This design was run with a modified .lib file in place of the original IHP SG13G2 PDK's. Gate delays, capacitances and power were changed (see the excerpt below), so these are not the results of the original IHP SG13G2. The PDK's .lef, .gds and wire RC files are unchanged.

==> src/rtl/rl_fifo_pkg.sv <==
// Shared types for the FIFO burst reader.
package rl_fifo_pkg;

  // Reader FSM states; FLUSH is only reachable with RL_FIFO_BURST_RD_TIMEOUT_EN
  typedef enum logic [1:0] {
    ST_IDLE  = 2'd0,
    ST_BURST = 2'd1,
    ST_FLUSH = 2'd2
  } rd_state_e;

  // True while the reader is draining words from the FIFO
  function automatic logic is_draining(rd_state_e s);
    return (s == ST_BURST) || (s == ST_FLUSH);
  endfunction

endpackage

==> src/rtl/rl_fifo_burst_rd_tmr.sv <==
// Idle timeout counter for partial-burst flushing.
// Instantiated only when RL_FIFO_BURST_RD_TIMEOUT_EN is defined.
module rl_fifo_burst_rd_tmr #(
  parameter int unsigned TIMEOUT_CYCLES = 64
) (
  input  logic clk_i,
  input  logic rst_ni,
  input  logic clr_i,
  input  logic cnt_en_i,
  output logic tmo_o
);

  localparam int unsigned CNT_W = $clog2(TIMEOUT_CYCLES + 1);

  logic [CNT_W-1:0] cnt_q;

  // Strobe on the TIMEOUT_CYCLES-th consecutive qualifying cycle
  assign tmo_o = cnt_en_i & (cnt_q == CNT_W'(TIMEOUT_CYCLES - 1));

  // Count qualifying cycles; any break in qualification restarts the count
  always_ff @(posedge clk_i or negedge rst_ni) begin
    if (!rst_ni) begin
      cnt_q <= '0;
    end else if (clr_i || !cnt_en_i || tmo_o) begin
      cnt_q <= '0;
    end else begin
      cnt_q <= cnt_q + CNT_W'(1);
    end
  end

endmodule

==> src/rtl/rl_fifo_burst_rd.sv <==
// Burst reader: drains a show-ahead FIFO into a valid/ready stream in
// fixed-length bursts. Define RL_FIFO_BURST_RD_TIMEOUT_EN to flush partial
// bursts after TIMEOUT_CYCLES idle cycles.
module rl_fifo_burst_rd
  import rl_fifo_pkg::*;
#(
  parameter  int unsigned DATA_SIZE      = 32,
  parameter  int unsigned FIFO_DEPTH     = 16,
  parameter  int unsigned BURST_LEN      = 4,
  parameter  int unsigned TIMEOUT_CYCLES = 64,
  localparam int unsigned PTR_SIZE       = $clog2(FIFO_DEPTH)
) (
  input  logic                 clk_i,
  input  logic                 rst_ni,
  input  logic                 clr_i,
  input  logic [DATA_SIZE-1:0] fifo_q_i,
  input  logic                 fifo_empty_i,
  input  logic [PTR_SIZE:0]    fifo_usedw_i,
  output logic                 fifo_rdena_o,
  output logic                 m_valid_o,
  input  logic                 m_ready_i,
  output logic [DATA_SIZE-1:0] m_data_o,
  output logic                 m_last_o,
  output logic                 busy_o
);

  localparam int unsigned CNT_W = PTR_SIZE + 1;

  rd_state_e            state_q;
  logic [CNT_W-1:0]     beats_q;
  logic                 m_valid_q;
  logic                 m_last_q;
  logic [DATA_SIZE-1:0] m_data_q;

  logic pop_c;
  logic burst_rdy_c;
  logic tmo_c;

  // A full burst is available in the FIFO
  assign burst_rdy_c = (fifo_usedw_i >= CNT_W'(BURST_LEN));

  // Pop when draining, data present, output slot free or freeing, beats left
  assign pop_c = is_draining(state_q) & ~fifo_empty_i & (~m_valid_q | m_ready_i)
               & ~clr_i & (beats_q != '0);

`ifdef RL_FIFO_BURST_RD_TIMEOUT_EN
  logic tmo_en_c;

  // Timer runs only while idle with a partial burst waiting
  assign tmo_en_c = (state_q == ST_IDLE) & ~fifo_empty_i & ~burst_rdy_c;

  rl_fifo_burst_rd_tmr #(
    .TIMEOUT_CYCLES(TIMEOUT_CYCLES)
  ) u_tmr (
    .clk_i    (clk_i),
    .rst_ni   (rst_ni),
    .clr_i    (clr_i),
    .cnt_en_i (tmo_en_c),
    .tmo_o    (tmo_c)
  );
`else
  // No timeout: partial bursts wait for a full burst; TIMEOUT_CYCLES is inert
  localparam bit TMO_CFG_OK = (TIMEOUT_CYCLES >= 1);
  assign tmo_c = 1'b0 & TMO_CFG_OK;
`endif

  // Burst FSM, beat counter and registered stream output
  always_ff @(posedge clk_i or negedge rst_ni) begin
    if (!rst_ni) begin
      state_q   <= ST_IDLE;
      beats_q   <= '0;
      m_valid_q <= 1'b0;
      m_last_q  <= 1'b0;
      m_data_q  <= '0;
    end else if (clr_i) begin
      state_q   <= ST_IDLE;
      beats_q   <= '0;
      m_valid_q <= 1'b0;
      m_last_q  <= 1'b0;
    end else begin
      case (state_q)
        ST_IDLE: begin
          if (burst_rdy_c) begin
            state_q <= ST_BURST;
            beats_q <= CNT_W'(BURST_LEN);
          end else if (tmo_c) begin
            state_q <= ST_FLUSH;
            beats_q <= fifo_usedw_i;
          end
        end
        ST_BURST, ST_FLUSH: begin
          if (pop_c) begin
            beats_q <= beats_q - CNT_W'(1);
            if (beats_q == CNT_W'(1)) begin
              state_q <= ST_IDLE;
            end
          end
        end
        default: begin
          state_q <= ST_IDLE;
        end
      endcase

      if (pop_c) begin
        m_valid_q <= 1'b1;
        m_data_q  <= fifo_q_i;
        m_last_q  <= (beats_q == CNT_W'(1));
      end else if (m_valid_q && m_ready_i) begin
        m_valid_q <= 1'b0;
        m_last_q  <= 1'b0;
      end
    end
  end

  assign fifo_rdena_o = pop_c;
  assign m_valid_o    = m_valid_q;
  assign m_data_o     = m_data_q;
  assign m_last_o     = m_last_q;
  assign busy_o       = (state_q != ST_IDLE);

endmodule
==> config.mk <==
export PLATFORM = ihp-sg13g2
export DESIGN_NAME = rl_fifo_burst_rd
export DESIGN_NICKNAME = d
export VERILOG_FILES = /design/src/rtl/rl_fifo_pkg.sv /design/src/rtl/rl_fifo_burst_rd_tmr.sv /design/src/rtl/rl_fifo_burst_rd.sv
export SDC_FILE = /design/constraint.sdc
export NUM_CORES = 1
export LEC_CHECK = 0
export ABC_AREA = 1
export BUFFER_PORTS_ARGS = -buffer_cell sg13g2_buf_2
export CAP_MARGIN = 20
export CORE_AREA = 30 30 110 113
export CTS_CLUSTER_DIAMETER = 80
export DETAILED_ROUTE_END_ITERATION = 6
export DIE_AREA = 0 0 140 143
export LIB_FILES = /design/modified/sg13g2_stdcell_typ_1p20V_25C.lib
export PLACE_DENSITY = 0.93
export SETUP_SLACK_MARGIN = 0.2
export SLEW_MARGIN = 20
export SYNTH_ARGS = -nofsm -noshare
export SYNTH_HDL_FRONTEND = slang
export SYNTH_SLANG_ARGS = --single-unit
==> constraint.sdc <==
create_clock -name clk_i -period 1.45 [get_ports clk_i]
set_clock_uncertainty 0.05 [all_clocks]
set_input_delay 0.3625 -clock clk_i [delete_from_list [all_inputs] [get_ports clk_i]]
set_output_delay 0.3625 -clock clk_i [all_outputs]
set_load 0.01 [all_outputs]
==> ihp-sg13g2_excerpts/config.mk <==
# Some lines of ihp-sg13g2/config.mk
# A value set with ?= is a default, which the design's own settings replace.
export DONT_USE_CELLS += \
sg13g2_lgcp_1 \
sg13g2_sighold \
sg13g2_slgcp_1 \
sg13g2_dfrbp_2
export IO_PLACER_V ?= Metal2
export IO_PLACER_H ?= Metal3
export MIN_ROUTING_LAYER    ?= Metal2
export MAX_ROUTING_LAYER    ?= Metal5
==> ihp-sg13g2_excerpts/tech.lef <==
# Some lines of ihp-sg13g2/lef/sg13g2_tech.lef
LAYER Metal2
  TYPE ROUTING ;
  DIRECTION VERTICAL ;
  PITCH 0.48 ;
  WIDTH 0.20 ;
END Metal2
LAYER Metal3
  TYPE ROUTING ;
  DIRECTION HORIZONTAL ;
  PITCH 0.42 ;
  WIDTH 0.20 ;
END Metal3
LAYER Metal4
  TYPE ROUTING ;
  DIRECTION VERTICAL ;
  PITCH 0.48 ;
  WIDTH 0.20 ;
END Metal4
LAYER Metal5
  TYPE ROUTING ;
  DIRECTION HORIZONTAL ;
  PITCH 0.42 ;
  WIDTH 0.20 ;
END Metal5
# Some lines of ihp-sg13g2/lef/sg13g2_stdcell.lef
SITE CoreSite
  CLASS CORE ;
  SIZE 0.48 BY 3.78 ;
END CoreSite
==> ihp-sg13g2_excerpts/setRC.tcl <==
# Some lines of ihp-sg13g2/setRC.tcl
# kohm/um and pF/um, for estimates until the routed wires are extracted.
set_layer_rc -layer Metal2 -resistance 2.53519E-03 -capacitance 1.69121E-04
set_layer_rc -layer Metal3 -resistance 1.54329E-03 -capacitance 1.82832E-04
set_layer_rc -layer Metal4 -resistance 6.31424E-04 -capacitance 1.66454E-04
set_layer_rc -layer Metal5 -resistance 6.84051E-04 -capacitance 8.57431E-05
set_wire_rc -signal -resistance 2.07259E-03 -capacitance 1.73072E-04
set_wire_rc -clock -resistance 2.48603E-03 -capacitance 1.44812E-04
==> ihp-sg13g2_excerpts/modified/cells.lib <==
/* modified .lib (not the original values) */
/* An excerpt, not the whole library; the values are the modified ones that the flow read. Cells:
   for some kinds of gate, the type with the most instances after synthesis of run 1. It also covers
   part of the worst setup path after layout of run 1. Some of that path's arcs have their delay
   table, with only the index points near the path's slews and loads. Further tables are examples,
   with their first few index points only. Other cells, attributes and tables are omitted. */
/* /design/modified/sg13g2_stdcell_typ_1p20V_25C.lib (modified) */
library (sg13g2_stdcell_typ_1p20V_25C) {
  delay_model : table_lookup;
  capacitive_load_unit (1,pf);
  leakage_power_unit : "1pW";
  time_unit : "1ns";
  voltage_unit : "1V";
  nom_voltage : 1.2;
  power_lut_template (POWER_7x7ds1) {
    variable_1 : input_transition_time;
    variable_2 : total_output_net_capacitance;
  }
  lu_table_template (TIMING_DELAY_7x7ds1) {
    variable_1 : input_net_transition;
    variable_2 : total_output_net_capacitance;
  }
  power_lut_template (passive_POWER_7x1ds1) {
    variable_1 : input_transition_time;
  }
  cell (sg13g2_buf_2) {
    area : 9.072;
    pin (X) {
      direction : "output";
      function : "A";
      max_capacitance : 0.6;
      timing () {
        related_pin : "A";
        timing_sense : positive_unate;
        timing_type : combinational;
        cell_rise (TIMING_DELAY_7x7ds1) {
          index_1 ("0.0186, 0.0966, 0.174");
          index_2 ("0.001, 0.0468");
          values ( \
            "0.0661606, 0.148918", \
            "0.11034, 0.194373", \
            "0.138925, 0.224706" \
          );
        }
      }
    }
    pin (A) {
      direction : "input";
      capacitance : 0.00230495;
      rise_capacitance : 0.00234344;
      fall_capacitance : 0.00226646;
    }
  }
  cell (sg13g2_buf_8) {
    area : 23.5872;
    cell_leakage_power : 810.447;
    pin (X) {
      direction : "output";
      function : "A";
      max_capacitance : 2.4;
    }
    pin (A) {
      direction : "input";
      capacitance : 0.00753789;
      rise_capacitance : 0.00766379;
      fall_capacitance : 0.00741199;
    }
  }
  cell (sg13g2_dfrbpq_1) {
    area : 48.9888;
    cell_leakage_power : 867.877;
    pin (Q) {
      direction : "output";
      function : "IQ";
      max_capacitance : 0.3;
      timing () {
        related_pin : "CLK";
        timing_sense : non_unate;
        timing_type : rising_edge;
        cell_rise (TIMING_DELAY_7x7ds1) {
          index_1 ("0.0186, 0.0966");
          index_2 ("0.001, 0.0234, 0.039");
          values ( \
            "0.117234, 0.166167, 0.198654", \
            "0.145412, 0.194776, 0.227351" \
          );
        }
      }
    }
    pin (CLK) {
      direction : "input";
      capacitance : 0.00238192;
      rise_capacitance : 0.00255364;
      fall_capacitance : 0.00218159;
      internal_power () {
        rise_power (passive_POWER_7x1ds1) {
          index_1 ("0.0186, 0.0966");
          values ( \
            "0.00817463, 0.00788877" \
          );
        }
      }
    }
    pin (D) {
      direction : "input";
      capacitance : 0.00122087;
      rise_capacitance : 0.0012122;
      fall_capacitance : 0.00122956;
    }
    pin (RESET_B) {
      direction : "input";
      capacitance : 0.00437453;
      rise_capacitance : 0.00438307;
      fall_capacitance : 0.00436741;
    }
    ff (IQ,IQN) {
      clear : "RESET_B'";
      clocked_on : "CLK";
      next_state : "D";
    }
  }
  cell (sg13g2_inv_1) {
    area : 5.4432;
    cell_leakage_power : 88.8345;
    pin (Y) {
      direction : "output";
      function : "!(A)";
      max_capacitance : 0.3;
      timing () {
        related_pin : "A";
        timing_sense : negative_unate;
        timing_type : combinational;
        cell_rise (TIMING_DELAY_7x7ds1) {
          index_1 ("0.0186, 0.0966, 0.174");
          index_2 ("0.001, 0.0234");
          values ( \
            "0.0170687, 0.0704644", \
            "0.0330617, 0.105725", \
            "0.0410512, 0.133655" \
          );
        }
      }
    }
    pin (A) {
      direction : "input";
      capacitance : 0.0025807;
      rise_capacitance : 0.00262728;
      fall_capacitance : 0.00253414;
    }
  }
  cell (sg13g2_nand2_1) {
    area : 7.2576;
    cell_leakage_power : 98.3072;
    pin (Y) {
      direction : "output";
      function : "!(A*B)";
      max_capacitance : 0.3;
      internal_power () {
        related_pin : "B";
        rise_power (POWER_7x7ds1) {
          index_1 ("0.0186, 0.0966");
          index_2 ("0.001, 0.0234");
          values ( \
            "0.00161125, 0.00173311", \
            "0.00148524, 0.00162067" \
          );
        }
      }
    }
    pin (A) {
      direction : "input";
      capacitance : 0.00320338;
      rise_capacitance : 0.00324968;
      fall_capacitance : 0.00315708;
    }
    pin (B) {
      direction : "input";
      capacitance : 0.00330571;
      rise_capacitance : 0.00343659;
      fall_capacitance : 0.00317482;
    }
  }
  cell (sg13g2_nand3_1) {
    area : 9.072;
    pin (Y) {
      direction : "output";
      function : "!(A*B*C)";
      max_capacitance : 0.3;
      timing () {
        related_pin : "A";
        timing_sense : negative_unate;
        timing_type : combinational;
        cell_fall (TIMING_DELAY_7x7ds1) {
          index_1 ("0.0186, 0.0966, 0.174");
          index_2 ("0.001, 0.0234");
          values ( \
            "0.0329472, 0.135182", \
            "0.0520654, 0.162811", \
            "0.0642249, 0.189247" \
          );
        }
      }
    }
    pin (A) {
      direction : "input";
      capacitance : 0.00319654;
      rise_capacitance : 0.00323647;
      fall_capacitance : 0.00315662;
    }
    pin (B) {
      direction : "input";
      capacitance : 0.00334053;
      rise_capacitance : 0.00345755;
      fall_capacitance : 0.00322352;
    }
    pin (C) {
      direction : "input";
      capacitance : 0.00330688;
      rise_capacitance : 0.00344128;
      fall_capacitance : 0.00317248;
    }
  }
  cell (sg13g2_nor2_1) {
    area : 7.2576;
    cell_leakage_power : 186.578;
    pin (Y) {
      direction : "output";
      function : "!(A+B)";
      max_capacitance : 0.3;
      timing () {
        related_pin : "B";
        timing_sense : negative_unate;
        timing_type : combinational;
        cell_rise (TIMING_DELAY_7x7ds1) {
          index_1 ("0.0186, 0.0966, 0.174");
          index_2 ("0.001, 0.0234");
          values ( \
            "0.0272916, 0.129271", \
            "0.0449051, 0.156455", \
            "0.0544191, 0.182066" \
          );
        }
      }
    }
    pin (A) {
      direction : "input";
      capacitance : 0.00288865;
      rise_capacitance : 0.00286157;
      fall_capacitance : 0.00291572;
    }
    pin (B) {
      direction : "input";
      capacitance : 0.00277311;
      rise_capacitance : 0.00284313;
      fall_capacitance : 0.00270307;
    }
  }
  cell (sg13g2_nor2_2) {
    area : 10.8864;
    pin (Y) {
      direction : "output";
      function : "!(A+B)";
      max_capacitance : 0.3;
      timing () {
        related_pin : "B";
        timing_sense : negative_unate;
        timing_type : combinational;
        cell_rise (TIMING_DELAY_7x7ds1) {
          index_1 ("0.0186, 0.0966");
          index_2 ("0.001, 0.0234, 0.039");
          values ( \
            "0.0239169, 0.0764742, 0.111631", \
            "0.0397204, 0.102596, 0.138542" \
          );
        }
      }
    }
    pin (A) {
      direction : "input";
      capacitance : 0.00551315;
      rise_capacitance : 0.00546972;
      fall_capacitance : 0.00555659;
    }
    pin (B) {
      direction : "input";
      capacitance : 0.0053241;
      rise_capacitance : 0.00546356;
      fall_capacitance : 0.00518463;
    }
  }
  cell (sg13g2_o21ai_1) {
    area : 9.072;
    cell_leakage_power : 159.566;
    pin (Y) {
      direction : "output";
      function : "!((A1+A2)*B1)";
      max_capacitance : 0.3;
      timing () {
        related_pin : "A1";
        timing_sense : negative_unate;
        timing_type : combinational;
        cell_rise (TIMING_DELAY_7x7ds1) {
          index_1 ("0.0186, 0.0966, 0.174");
          index_2 ("0.001, 0.0234");
          values ( \
            "0.0588205, 0.196792", \
            "0.0839065, 0.225308", \
            "0.100218, 0.249713" \
          );
        }
      }
      internal_power () {
        related_pin : "B1";
        rise_power (POWER_7x7ds1) {
          index_1 ("0.0186, 0.0966, 0.174");
          index_2 ("0.001, 0.0234");
          values ( \
            "0.000897593, 0.00116979", \
            "0.000816306, 0.00104469", \
            "0.000894894, 0.000968022" \
          );
        }
      }
    }
    pin (A1) {
      direction : "input";
      capacitance : 0.00387728;
      rise_capacitance : 0.00398381;
      fall_capacitance : 0.00377076;
    }
    pin (A2) {
      direction : "input";
      capacitance : 0.00384169;
      rise_capacitance : 0.00405667;
      fall_capacitance : 0.00362671;
    }
    pin (B1) {
      direction : "input";
      capacitance : 0.00369107;
      rise_capacitance : 0.00379456;
      fall_capacitance : 0.00358759;
    }
  }
  cell (sg13g2_xnor2_1) {
    area : 14.5152;
    cell_leakage_power : 327.209;
    pin (Y) {
      direction : "output";
      function : "!(A^B)";
      max_capacitance : 0.3;
      timing () {
        related_pin : "A";
        timing_sense : non_unate;
        timing_type : combinational;
        cell_rise (TIMING_DELAY_7x7ds1) {
          index_1 ("0.0186, 0.0966, 0.174");
          index_2 ("0.001, 0.0234, 0.039");
          values ( \
            "0.0380773, 0.13049, 0.193443", \
            "0.0573565, 0.153008, 0.216215", \
            "0.069333, 0.172457, 0.23621" \
          );
        }
      }
    }
    pin (A) {
      direction : "input";
      capacitance : 0.00489096;
      rise_capacitance : 0.00491983;
      fall_capacitance : 0.00486208;
    }
    pin (B) {
      direction : "input";
      capacitance : 0.00442683;
      rise_capacitance : 0.00444536;
      fall_capacitance : 0.0044083;
    }
  }
}
(results with the modified .lib)
# After elaboration in Yosys (flattened, before gate mapping)
# Cells that the tools add are included.
[word_totals]
inputBits = 42
ff_bits = 41
output_inout_bits = 36
wordCells = 46
[classes]
n_bitwise = 8
addsub = 1
eq_ne = 6
mux = 14
n_reduce_logical = 11
order_cmp = 1
[op_table]
columns = ["op", "count"]
rows = [
  ["5-bit two-way mux", 3],
  ["5-bit one-hot mux with 2 select lines", 1],
  ["3-bit != test (second input constant)", 3],
  ["2-bit two-way mux", 4],
  ["3-bit AND reduction", 2],
  ["3-bit nonzero test", 2],
  ["5-bit by 1-bit equality test with 1-bit output (second input constant)", 1],
  ["5-bit by 3-bit >= comparator with 1-bit output (second input constant)", 1],
  ["1-bit two-way mux", 5],
  ["5-bit nonzero test", 1],
  ["5-bit by 1-bit subtractor with 5-bit output (second input constant)", 1],
  ["1-bit bitwise AND", 4],
  ["2-bit one-hot mux with 2 select lines", 1],
  ["1-bit inverter", 3],
  ["2-bit by 1-bit equality test with 1-bit output (second input constant)", 1],
  ["2-bit equality test (second input constant)", 1],
  ["2-bit zero test", 1],
  ["2-bit AND reduction", 1],
  ["2-bit nonzero test", 1],
  ["2-bit OR reduction", 1],
  ["1-bit logical AND", 1],
  ["1-bit logical OR", 1],
  ["1-bit OR", 1],
]

# Longest topological paths before layout
# Gate-level depths: netlist of run 1.
[depth]
ltp_word = 9
depth_mapped = 9
ltp_nobuf = 9

# Worst setup path before layout of run 1
# OpenSTA, ideal clock, no wires.
[synth_path]
kind = "input to output"
start = "input port clr_i"
end = "output port fifo_rdena_o"
arrival_time_ns = 0.648
stages = 3
slack_ns = 0.389
cell_sequence = "nor2_2 -> nand3_1 -> nor2_1"
[synth_between]
elab_chain_len = 3
[synth_lines]
columns = ["item", "line", "source"]
rows = [
  ["from (decl)", "rl_fifo_burst_rd.sv:15", "input logic clr_i,"],
  ["1-bit inverter (no line)", "n/a", ""],
  ["1-bit bitwise AND (2 in series)", "rl_fifo_burst_rd.sv:44", "& ~clr_i & (beats_q != '0);"],
  ["to (decl)", "rl_fifo_burst_rd.sv:19", "output logic fifo_rdena_o,"],
]
# No other way between the ends.

# Worst setup path in the final report of run 1
# Ends and elaborated chain as after synthesis.

# Cells and area after synthesis of run 1, for the excerpt's cell types
[synth_cell_usage]
columns = ["lib_cell", "count", "area_um2"]
rows = [
  ["nand2_1", 52, 377.4],
  ["dfrbpq_1", 40, 1959.6],
  ["inv_1", 40, 217.7],
  ["o21ai_1", 33, 299.4],
  ["nor2_1", 8, 58.1],
  ["buf_8", 3, 70.8],
  ["xnor2_1", 3, 43.5],
  ["nand3_1", 3, 27.2],
  ["buf_2", 2, 18.1],
  ["nor2_2", 1, 10.9],
  ["types not in the excerpt (7)", 13, 203.2],
  ["total", 198, 3285.9],
]

# Slew, load and delay along the final worst setup path of run 1
# Extracted parasitics: loads include the wires, and delays are computed at the effective capacitance, not at the whole load.
[layout_launch]
kind = "input to output"
input_arrival_ns = 0.3625
[layout_arcs]
columns = ["lib_cell", "arc", "edge_in_out", "input_wire_delay_ns", "input_transition_ns", "fanout", "load_pF", "cell_delay_ns"]
rows = [
  ["buf_2", "A to X", "fall to fall", 0.0000, 0.0001, 6, 0.0306, 0.1082],
  ["nor2_2", "B to Y", "fall to rise", 0.0004, 0.0687, 2, 0.0114, 0.0615],
  ["nand3_1", "A to Y", "rise to fall", 0.0002, 0.0537, 2, 0.0088, 0.0787],
  ["nor2_1", "B to Y", "fall to rise", 0.0001, 0.0730, 2, 0.0056, 0.0616],
  ["buf_2", "A to X", "rise to rise", 0.0000, 0.0546, 1, 0.0135, 0.1092],
]
[layout_path_end]
arrival_time_ns = 0.7827
t_required_ns = 1.0375
slack_ns = 0.2548

(results with the modified .lib)
==> results of run 1 <==
## logic make-up after synthesis
| group | share of synthesized area |
|---|---|
| simple gates | 0.178 |
| buf+inv | 0.121 |
| flops | 0.596 |
| compound gates | 0.0911 |
| xor+xnor | 0.0133 |
## worst register-to-register path: cells and delay by family (launching register included)
kind                   cells  stage delay [ns]
AND/OR/NAND/NOR            3             0.25
AO/OA/AOI/OAI              1             0.12
flip-flops                 1             0.16
buffers and inverters      4             0.43
## timing repair
action,in CTS,in global routing
resized for setup,0,2
setup buffers,1,0
setup endpoints to repair,1,5
pin swaps,1,0
## registers in the layout, indices dropped and copies added, names as in the netlist
signal / flops
m_data_o: 32
m_last_o: 1
beats_q: 5
m_valid_o: 1
state_q: 1
## synth_stat cells (all sizes together)
cell type,count
nand2,53
dfrbpq,40
inv,40
o21ai,33
nor2,9
buf,7
nand4,5
nand3,3
xnor2,3
nor3,2
nand2b,1
nor2b,1
nor4,1
## per-stage QoR
stage	total power, mW	hold WS [ns]	std cells	util	worst slack, ns
2_1_floorplan	1.66	0.152	198	-	0.389
3_3_place_gp	1.92	0.157	289	0.628	0.164
3_5_place_dp	1.96	0.161	289	0.628	0.129
4_1_cts	2.33	0.170	299	0.650	0.250
5_1_grt	2.42	0.182	299	0.651	0.184
6_report	2.28	0.168	299	0.651	0.255
## path summary, 6_finish.rpt
check,start,to,cells after the start
worst max register to register,state_q[0],m_data_o[17],8
min in group asynchronous,rst_ni,m_data_o[3],1
max in group asynchronous,rst_ni,m_data_o[27],3
worst min register to register,m_data_o[15],m_data_o[15],2
worst max-delay path,clr_i,fifo_rdena_o,5
worst min-delay path,m_data_o[15],m_data_o[15],2
## layout make-up
cell class	instances	share of cell area
Sequential cell	40	0.476
Multi-Input combinational cell	111	0.227
Timing Repair Buffer	99	0.213
Inverter	40	0.0529
Clock buffer	9	0.0317
## power by group through the flow
stage	registers [mW]	logic (mW)	clock network, mW
after detailed placement	1.47	0.481	0
after global placement	1.46	0.460	0
final	1.46	0.460	0.367
after floorplan	1.51	0.146	0
after global routing	1.48	0.534	0.414
after CTS	1.46	0.484	0.384
## layer usage
layer,vias up,global-route usage
Metal4,0,0
Metal2,601,0.128
Metal3,23,0.0753
Metal5,-,0
Metal1,849,-
## cell usage in the layout (no fill, tap or decap), drive strengths merged
cell type and count:
nand3 3, dfrbpq 40, nand4 5, buf 108, nor3 2, xnor2 3, nand2b 1, nor2 9
o21ai 33, nor4 1, nand2 53, inv 40, nor2b 1
==> flow_summary.json, run 1 <==
{
  "status": "finished clean",
  "drt-metal2-wl_um": 4100,
  "numCtsBuffers": 9,
  "row_count": 21,
  "worstSetupPathType": "primary input to primary output",
  "top_layer_used": "Metal4",
  "path_buf_inv": 2,
  "path_cells": "buf_2 > nor2_2 > nand3_1 > nor2_1 > buf_2",
  "rrSetupSlack_ns": 0.33,
  "fmax_ghz": 0.837,
  "ios": 78,
  "tritoncts": "built",
  "critPathTopFamily": "buffers and inverters",
  "grt_pass1_wl_um": 10400,
  "power_density_nw_per_um2": 555,
  "ys_seq_area_frac": 0.596,
  "syn_avg_cell_area_sq_um": 16.6,
  "grt_pass1_vias": 1496,
  "drive_gt1_frac": 0.304,
  "final_area_sq_um": 4120,
  "wl_metal3_um": 3050,
  "htree_num_levels": 3,
  "crit_required_ns": 1.04,
  "drtIter0Drc": 95,
  "syn2layout_area_growth_pct": 25.3,
  "setup_viol": 0,
  "finalSetupTns_ns": 0,
  "tightestPinTransition_ns": 0.215,
  "placed_area_sq_um": 3970,
  "die_area_sq_um": 20000,
  "nFillCells": 321,
  "ir_drop_v": 0.00772,
  "clk_latency_ns": 0.25,
  "ctsHoldBuffers": 0,
  "ant_nets": 0,
  "seqCellArea_sq_um": 1960,
  "power_frac_comb": 0.202,
  "slowest_stage": "buf_2",
  "dr_wl_metal4_um": 108,
  "grt_setup_unrepaired": "yes",
  "drc_errors": 0,
  "yosysTopAreaCell": "dfrbpq_1",
  "leakagePower_nw": 237,
  "clk_path_buf_depth": 2,
  "drv_cap": 0,
  "grt_max_degree": 9,
  "synth.area.top_cells": "dfrbpq_1 (60%), nand2_1 (11%), o21ai_1 (9.1%), inv_1 (6.6%), buf_16 (2.8%)",
  "hold_path.class": "flop to flop",
  "arrival_ns": 0.78,
  "synth.distinct_cells": 17,
  "crit_fanout": 6,
  "route.vias.total": 1473,
  "clk_pin_slew_ns": 0.04,
  "netlist_instances": 198,
  "power.switching_uw": 562,
  "gp_congestion": 0.537,
  "place_hpwl_um": 6220,
  "syn_area_sq_um": 3290,
  "drv_fanout": 0,
  "intPower_mw": 1.72,
  "fin_crit_ns": 1.20,
  "synth_fp_nets": 240,
  "vias_per_cell": 4.93,
  "clock-sinks": 40,
  "synth_top_area_share": 0.596,
  "overflow": 0,
  "initial_core_util": 0.520,
  "well_tap_count": 0,
  "cts_root_buffer": "buf_4",
  "seqPwrFrac": 0.638,
  "die_h_um": 143,
  "synth_seq_cells": 40,
  "maxSlewHeadroom": 0.914,
  "wire_per_inst_um": 24.3,
  "sw_frac_of_total": 0.246,
  "critPathLaunchType": "primary input",
  "firstDrtPassIters": 4,
  "drt_wl_total_um": 7260,
  "io_buffer_count": 75,
  "fp.dieW_um": 140,
  "multi_input_area_sq_um": 933,
  "core_area_sq_um": 6330,
  "grt_usage": 0.0491,
  "clockPowerShare": 0.161,
  "yosys_warnings": 1,
  "crit_path_frequent_cell": "buf_2",
  "n_antenna_cell": 0,
  "slew_viol_final": 0,
  "timing.final.crit_share": 0.824,
  "layout.nets": 343,
  "hold_viol": 0,
  "antenna_found_initial": 0,
  "cp-end-kind": "primary output",
  "critPathMaxStageDelay_ns": 0.11
}
Power figures use the tool's default switching activity.
==> run 2, diff against run 1 <==
- ABC_AREA: 1 -> 0
- CORE_AREA: 30 30 110 113 -> 30 30 111 114
- DIE_AREA: 0 0 140 143 -> 0 0 141 144
- PLACE_DENSITY: 0.93 -> 0.88
- clock period: 1.45 -> 1.11 ns (I/O delays scaled with it)
(results with the modified .lib)
==> flow_summary.json, run 2 <==
{
  "cp-end-kind": "primary output",
  "drv_cap": 0,
  "grt_pass1_vias": 1429,
  "seqCellArea_sq_um": 1960,
  "arrival_ns": 0.82,
  "drtIter0Drc": 42,
  "fp.dieW_um": 141,
  "yosysTopAreaCell": "dfrbpq_1",
  "path_cells": "nor4_2 > a21oi_2 > buf_8",
  "drv_fanout": 0,
  "wire_per_inst_um": 30.0,
  "multi_input_area_sq_um": 1040,
  "synth.area.top_cells": "dfrbpq_1 (64%), mux2_1 (17%), mux2_2 (2.6%), buf_8 (2.3%), nor4_1 (2.1%)",
  "drt-metal2-wl_um": 3400,
  "hold_ws_ns": 0.140,
  "fin_crit_ns": 1.15,
  "grt_max_degree": 9,
  "numCtsBuffers": 9,
  "clk_pin_slew_ns": 0.05,
  "critical_path_depth": 3,
  "finalSetupTns_ns": -0.192,
  "ios": 78,
  "status": "complete, but fails checks",
  "ys_seq_area_frac": 0.641,
  "worstSetupPathType": "flop to primary output",
  "vias_per_cell": 5.43,
  "setup_viol": 15,
  "clk_latency_ns": 0.26,
  "synth_fp_nets": 164,
  "initial_core_util": 0.456,
  "hold_depth": 2,
  "wl_metal3_um": 3630,
  "slowest_stage": "dfrbpq_1",
  "drt_wl_total_um": 7110,
  "critPathMaxStageDelay_ns": 0.17,
  "largest_register_ffs": 32,
  "gp_congestion": 0.583,
  "grt_pass1_wl_um": 10300,
  "grt_usage": 0.0477,
  "ctsHoldBuffers": 0,
  "layout.nets": 281,
  "crit_fanout": 4,
  "syn_area_sq_um": 3060,
  "final_common_cell": "buf_2",
  "hold_path_end": "m_data_o[8]",
  "hold_viol": 0,
  "maxSlewHeadroom": 0.908,
  "final_cell_mix": "buf_2 (78), dfrbpq_1 (39), mux2_1 (28)",
  "cts_root_buffer": "buf_4",
  "power_density_nw_per_um2": 733,
  "leakagePower_nw": 275,
  "core_area_sq_um": 6710,
  "grt_setup_unrepaired": "yes",
  "slew_viol_final": 0,
  "syn_avg_cell_area_sq_um": 25.1,
  "nFillCells": 322,
  "hold_path.class": "primary input to flop",
  "die_area_sq_um": 20300,
  "die_h_um": 144,
  "syn2layout_area_growth_pct": 39.0,
  "synth_seq_cells": 40,
  "antenna_found_initial": 0,
  "critPathLaunchType": "flop",
  "synth_top_area_share": 0.641,
  "place_hpwl_um": 6000,
  "reg2reg_to": "m_data_o[20]",
  "drc_errors": 0,
  "yosysMostFrequentCell": "dfrbpq_1",
  "reg2reg_depth": 7,
  "yosys_warnings": 1,
  "timing.final.crit_share": 1.04,
  "r2r_start": "state_q[0]",
  "fmax_ghz": 0.868,
  "drive_gt1_frac": 0.460,
  "critPathTopFamily": "flip-flops",
  "ir_drop_v": 0.0133,
  "tritoncts": "built",
  "dr_wl_metal4_um": 80,
  "row_count": 22,
  "failed_checks": "negative setup slack",
  "overflow": 0,
  "synth_common_cells": "dfrbpq_1 (40), mux2_1 (28), a21oi_1 (6), nand2_1 (6), nor4_1 (6)",
  "well_tap_count": 0,
  "netlist_instances": 122,
  "route.vias.total": 1286,
  "rrSetupSlack_ns": -0.02,
  "clock-sinks": 40,
  "path_buf_inv": 1,
  "synth.distinct_cells": 22,
  "crit_required_ns": 0.78,
  "worst_slack_ns": -0.0421,
  "worstHoldStart": "fifo_q_i[8]",
  "tightestPinTransition_ns": 0.231,
  "firstDrtPassIters": 4,
  "finalPower_mw": 3.12,
  "clk_path_buf_depth": 2,
  "n_antenna_cell": 0,
  "place_ws_ns": -0.0688,
  "htree_num_levels": 3,
  "ys.flop_type": "dfrbpq_1",
  "io_buffer_count": 75,
  "ant_nets": 0
}
run 2: changes by cell type after synthesis, sizes merged, moves of 6 or more:
cell	change
nand2	-47
inv	-36
mux2	+32
o21ai	-29
a21oi	+7
nor2	-6
run 2: metrics by stage:
stage,cell area [sq um],utilization,instances
2_1_floorplan,3060,-,122
5_1_grt,4250,0.634,237
3_3_place_gp,3980,0.594,225
6_report,4250,0.634,237
3_5_place_dp,3980,0.594,225
4_1_cts,4210,0.628,236
run 2: kinds of logic (layout without fill, tap and decap cells):
logic type,count (synthesis),after routing,synth area share
flops,40,40,0.641
mux,32,32,0.192
simple gates,31,31,0.0991
compound gates,12,12,0.0379
buf+inv,7,122,0.0302
run 2: worst max path at each step:
stage                              end  startpoint  slack (ns)
after detailed placement  m_data_o[20]   m_ready_i       -0.07
after floorplan           fifo_rdena_o       clr_i       -0.12
after CTS                 fifo_rdena_o  state_q[0]       -0.04
after global routing      fifo_rdena_o  state_q[0]        -0.1
after global placement    m_data_o[20]   m_ready_i       -0.05
final                     fifo_rdena_o  beats_q[1]       -0.04
run 2: cell type report:
type	count	share of cell area
repair buffers	109	0.258
flip-flops and latches	40	0.461
multi-input cells	75	0.245
inverters	4	0.00512
clock buffers	9	0.0307
run 2: layer usage:
layer / vias to the layer above / share of wire / GRT usage
Metal1: 705 / - / -
Metal2: 567 / 0.48 / 0.106
Metal3: 14 / 0.51 / 0.0866
Metal4: 0 / 0.011 / 0
Metal5: - / 0 / 0
run 2: power by group:
group / internal [mW] / total, mW / switching [mW]
clock: 0.221 / 0.483 / 0.261
sequential: 1.82 / 1.94 / 0.124
combinational: 0.363 / 0.691 / 0.328
total: 2.40 / 3.12 / 0.714
run 2: what timing repair did:
action / in CTS / in global routing
setup endpoints to repair: 39 / 41
setup buffers: 2 / 1
gates resized for setup: 9 / 5
pin swaps: 0 / 4
==> run 3, diff against run 2 <==
- CORE_AREA: 30 30 111 114 -> 30 30 104 122
- DIE_AREA: 0 0 141 144 -> 0 0 134 152
- PLACE_DENSITY: 0.88 -> 0.87
(results with the modified .lib)
==> flow_summary.json, run 3 (same netlist as run 2, synthesis figures left out) <==
{
  "status": "complete, but fails checks",
  "failed_checks": "negative setup slack",
  "numCtsBuffers": 9,
  "critPathMaxStageDelay_ns": 0.14,
  "clockPowerShare": 0.156,
  "dr_wl_metal4_um": 79,
  "clk_path_buf_depth": 2,
  "hold_viol": 0,
  "power_density_nw_per_um2": 698,
  "grt_setup_unrepaired": "yes",
  "grt_pass1_vias": 1402,
  "sw_frac_of_total": 0.234,
  "seqPwrFrac": 0.615,
  "crit_fanout": 2,
  "firstDrtPassIters": 4,
  "layout.nets": 291,
  "cts_root_buffer": "buf_4",
  "core_area_sq_um": 6660,
  "ctsHoldBuffers": 0,
  "fmax_ghz": 0.825,
  "drv_fanout": 0,
  "grt_usage": 0.0511,
  "fin_crit_ns": 1.21,
  "power_frac_comb": 0.229,
  "critPathLaunchType": "flop",
  "path_buf_inv": 2,
  "htree_num_levels": 3,
  "crit_path_frequent_cell": "buf_8",
  "critical_path_depth": 5,
  "wl_metal3_um": 3120,
  "ant_nets": 0,
  "worstHoldStart": "fifo_q_i[1]",
  "finalSetupTns_ns": -0.358,
  "die_h_um": 152,
  "reg2reg_to": "m_last_o",
  "path_cells": "nor2b_2 > nand3b_1 > a21oi_2 > buf_8 > buf_8",
  "worst_slack_ns": -0.102,
  "ir_drop_v": 0.00488,
  "die_area_sq_um": 20400,
  "row_count": 24,
  "drt-metal2-wl_um": 4600,
  "grt_max_degree": 9,
  "arrival_ns": 0.88,
  "hold_path.class": "primary input to flop",
  "final_cell_mix": "buf_2 (80), dfrbpq_1 (38), mux2_1 (28)",
  "setup_viol": 19,
  "crit_required_ns": 0.78,
  "syn2layout_area_growth_pct": 48.0,
  "drc_errors": 0,
  "crit_start": "state_q[0]",
  "fp.dieW_um": 134,
  "timing.final.crit_share": 1.09,
  "rrSetupSlack_ns": -0.07,
  "critPathTopFamily": "buffers and inverters",
  "intPower_mw": 2.42,
  "place_hpwl_um": 6070,
  "maxSlewHeadroom": 0.931,
  "clk_pin_slew_ns": 0.05,
  "clk_latency_ns": 0.26,
  "n_antenna_cell": 0,
  "final_common_cell": "buf_2",
  "worstSetupPathType": "flop to primary output",
  "place_ws_ns": -0.0970,
  "slew_viol_final": 0,
  "drive_gt1_frac": 0.478,
  "initial_core_util": 0.459,
  "clock-sinks": 40,
  "cp-end-kind": "primary output",
  "drv_cap": 0,
  "ios": 78,
  "leakagePower_nw": 254,
  "drtIter0Drc": 61,
  "crit_end": "fifo_rdena_o",
  "vias_per_cell": 5.59,
  "tritoncts": "built",
  "well_tap_count": 0,
  "r2r_start": "state_q[0]",
  "io_buffer_count": 75,
  "overflow": 0,
  "reg2reg_depth": 11,
  "tightestPinTransition_ns": 0.172,
  "hold_ws_ns": 0.143,
  "route.vias.total": 1380,
  "grt_pass1_wl_um": 10800,
  "slowest_stage": "dfrbpq_1",
  "antenna_found_initial": 0,
  "power.switching_uw": 739,
  "wire_per_inst_um": 31.6,
  "largest_register_ffs": 32,
  "gp_congestion": 0.559,
  "drt_wl_total_um": 7800
}
run 3: stage by stage:
stage               std cells  utilization  area (sq um)  power [mW]
detailed placement        227        0.599          3990        2.66
CTS                       244        0.656          4370        3.18
finish                    247        0.680          4530        3.16
floorplan                 122            -          3060        2.24
global route              247        0.680          4530        3.33
global placement          227        0.599          3990        2.63
run 3: final cells by class:
class | count | area, sq um
Fill cell | 300 | 2130
Sequential cell | 40 | 1960
Timing Repair Buffer | 119 | 1360
Multi-Input combinational cell | 75 | 1050
Clock buffer | 9 | 131
Inverter | 4 | 21.8
run 3: per-layer routing:
metal	up-vias	track usage	part of all wire
Metal1	723	-	-
Metal2	635	0.140	0.59
Metal3	22	0.0715	0.40
Metal4	0	0.000220	0.010
Metal5	-	0	0
run 3: worst min-delay path by stage:
stage	cells after the start	endpoint	slack, ns
6_report	2	m_data_o[1]	0.14
5_1_grt	2	m_data_o[26]	0.12
4_1_cts	2	m_data_o[1]	0.13
3_5_place_dp	2	beats_q[4]	0.18
3_3_place_gp	2	beats_q[4]	0.18
2_1_floorplan	2	beats_q[4]	0.16
run 3: timing repair:
| item | 4_1_cts | 5_1_grt |
|---|---|---|
| gates resized for setup | 17 | 16 |
| pin swaps | 2 | 2 |
| endpoints found under the setup margin | 37 | 43 |
| setup buffers | 8 | 3 |
run 3: power by group through the flow:
stage | clock network, mW | logic [mW] | registers (mW)
6_report | 0.493 | 0.723 | 1.94
2_1_floorplan | 0 | 0.211 | 2.02
4_1_cts | 0.509 | 0.724 | 1.94
3_5_place_dp | 0 | 0.698 | 1.96
3_3_place_gp | 0 | 0.684 | 1.95
5_1_grt | 0.556 | 0.791 | 1.98
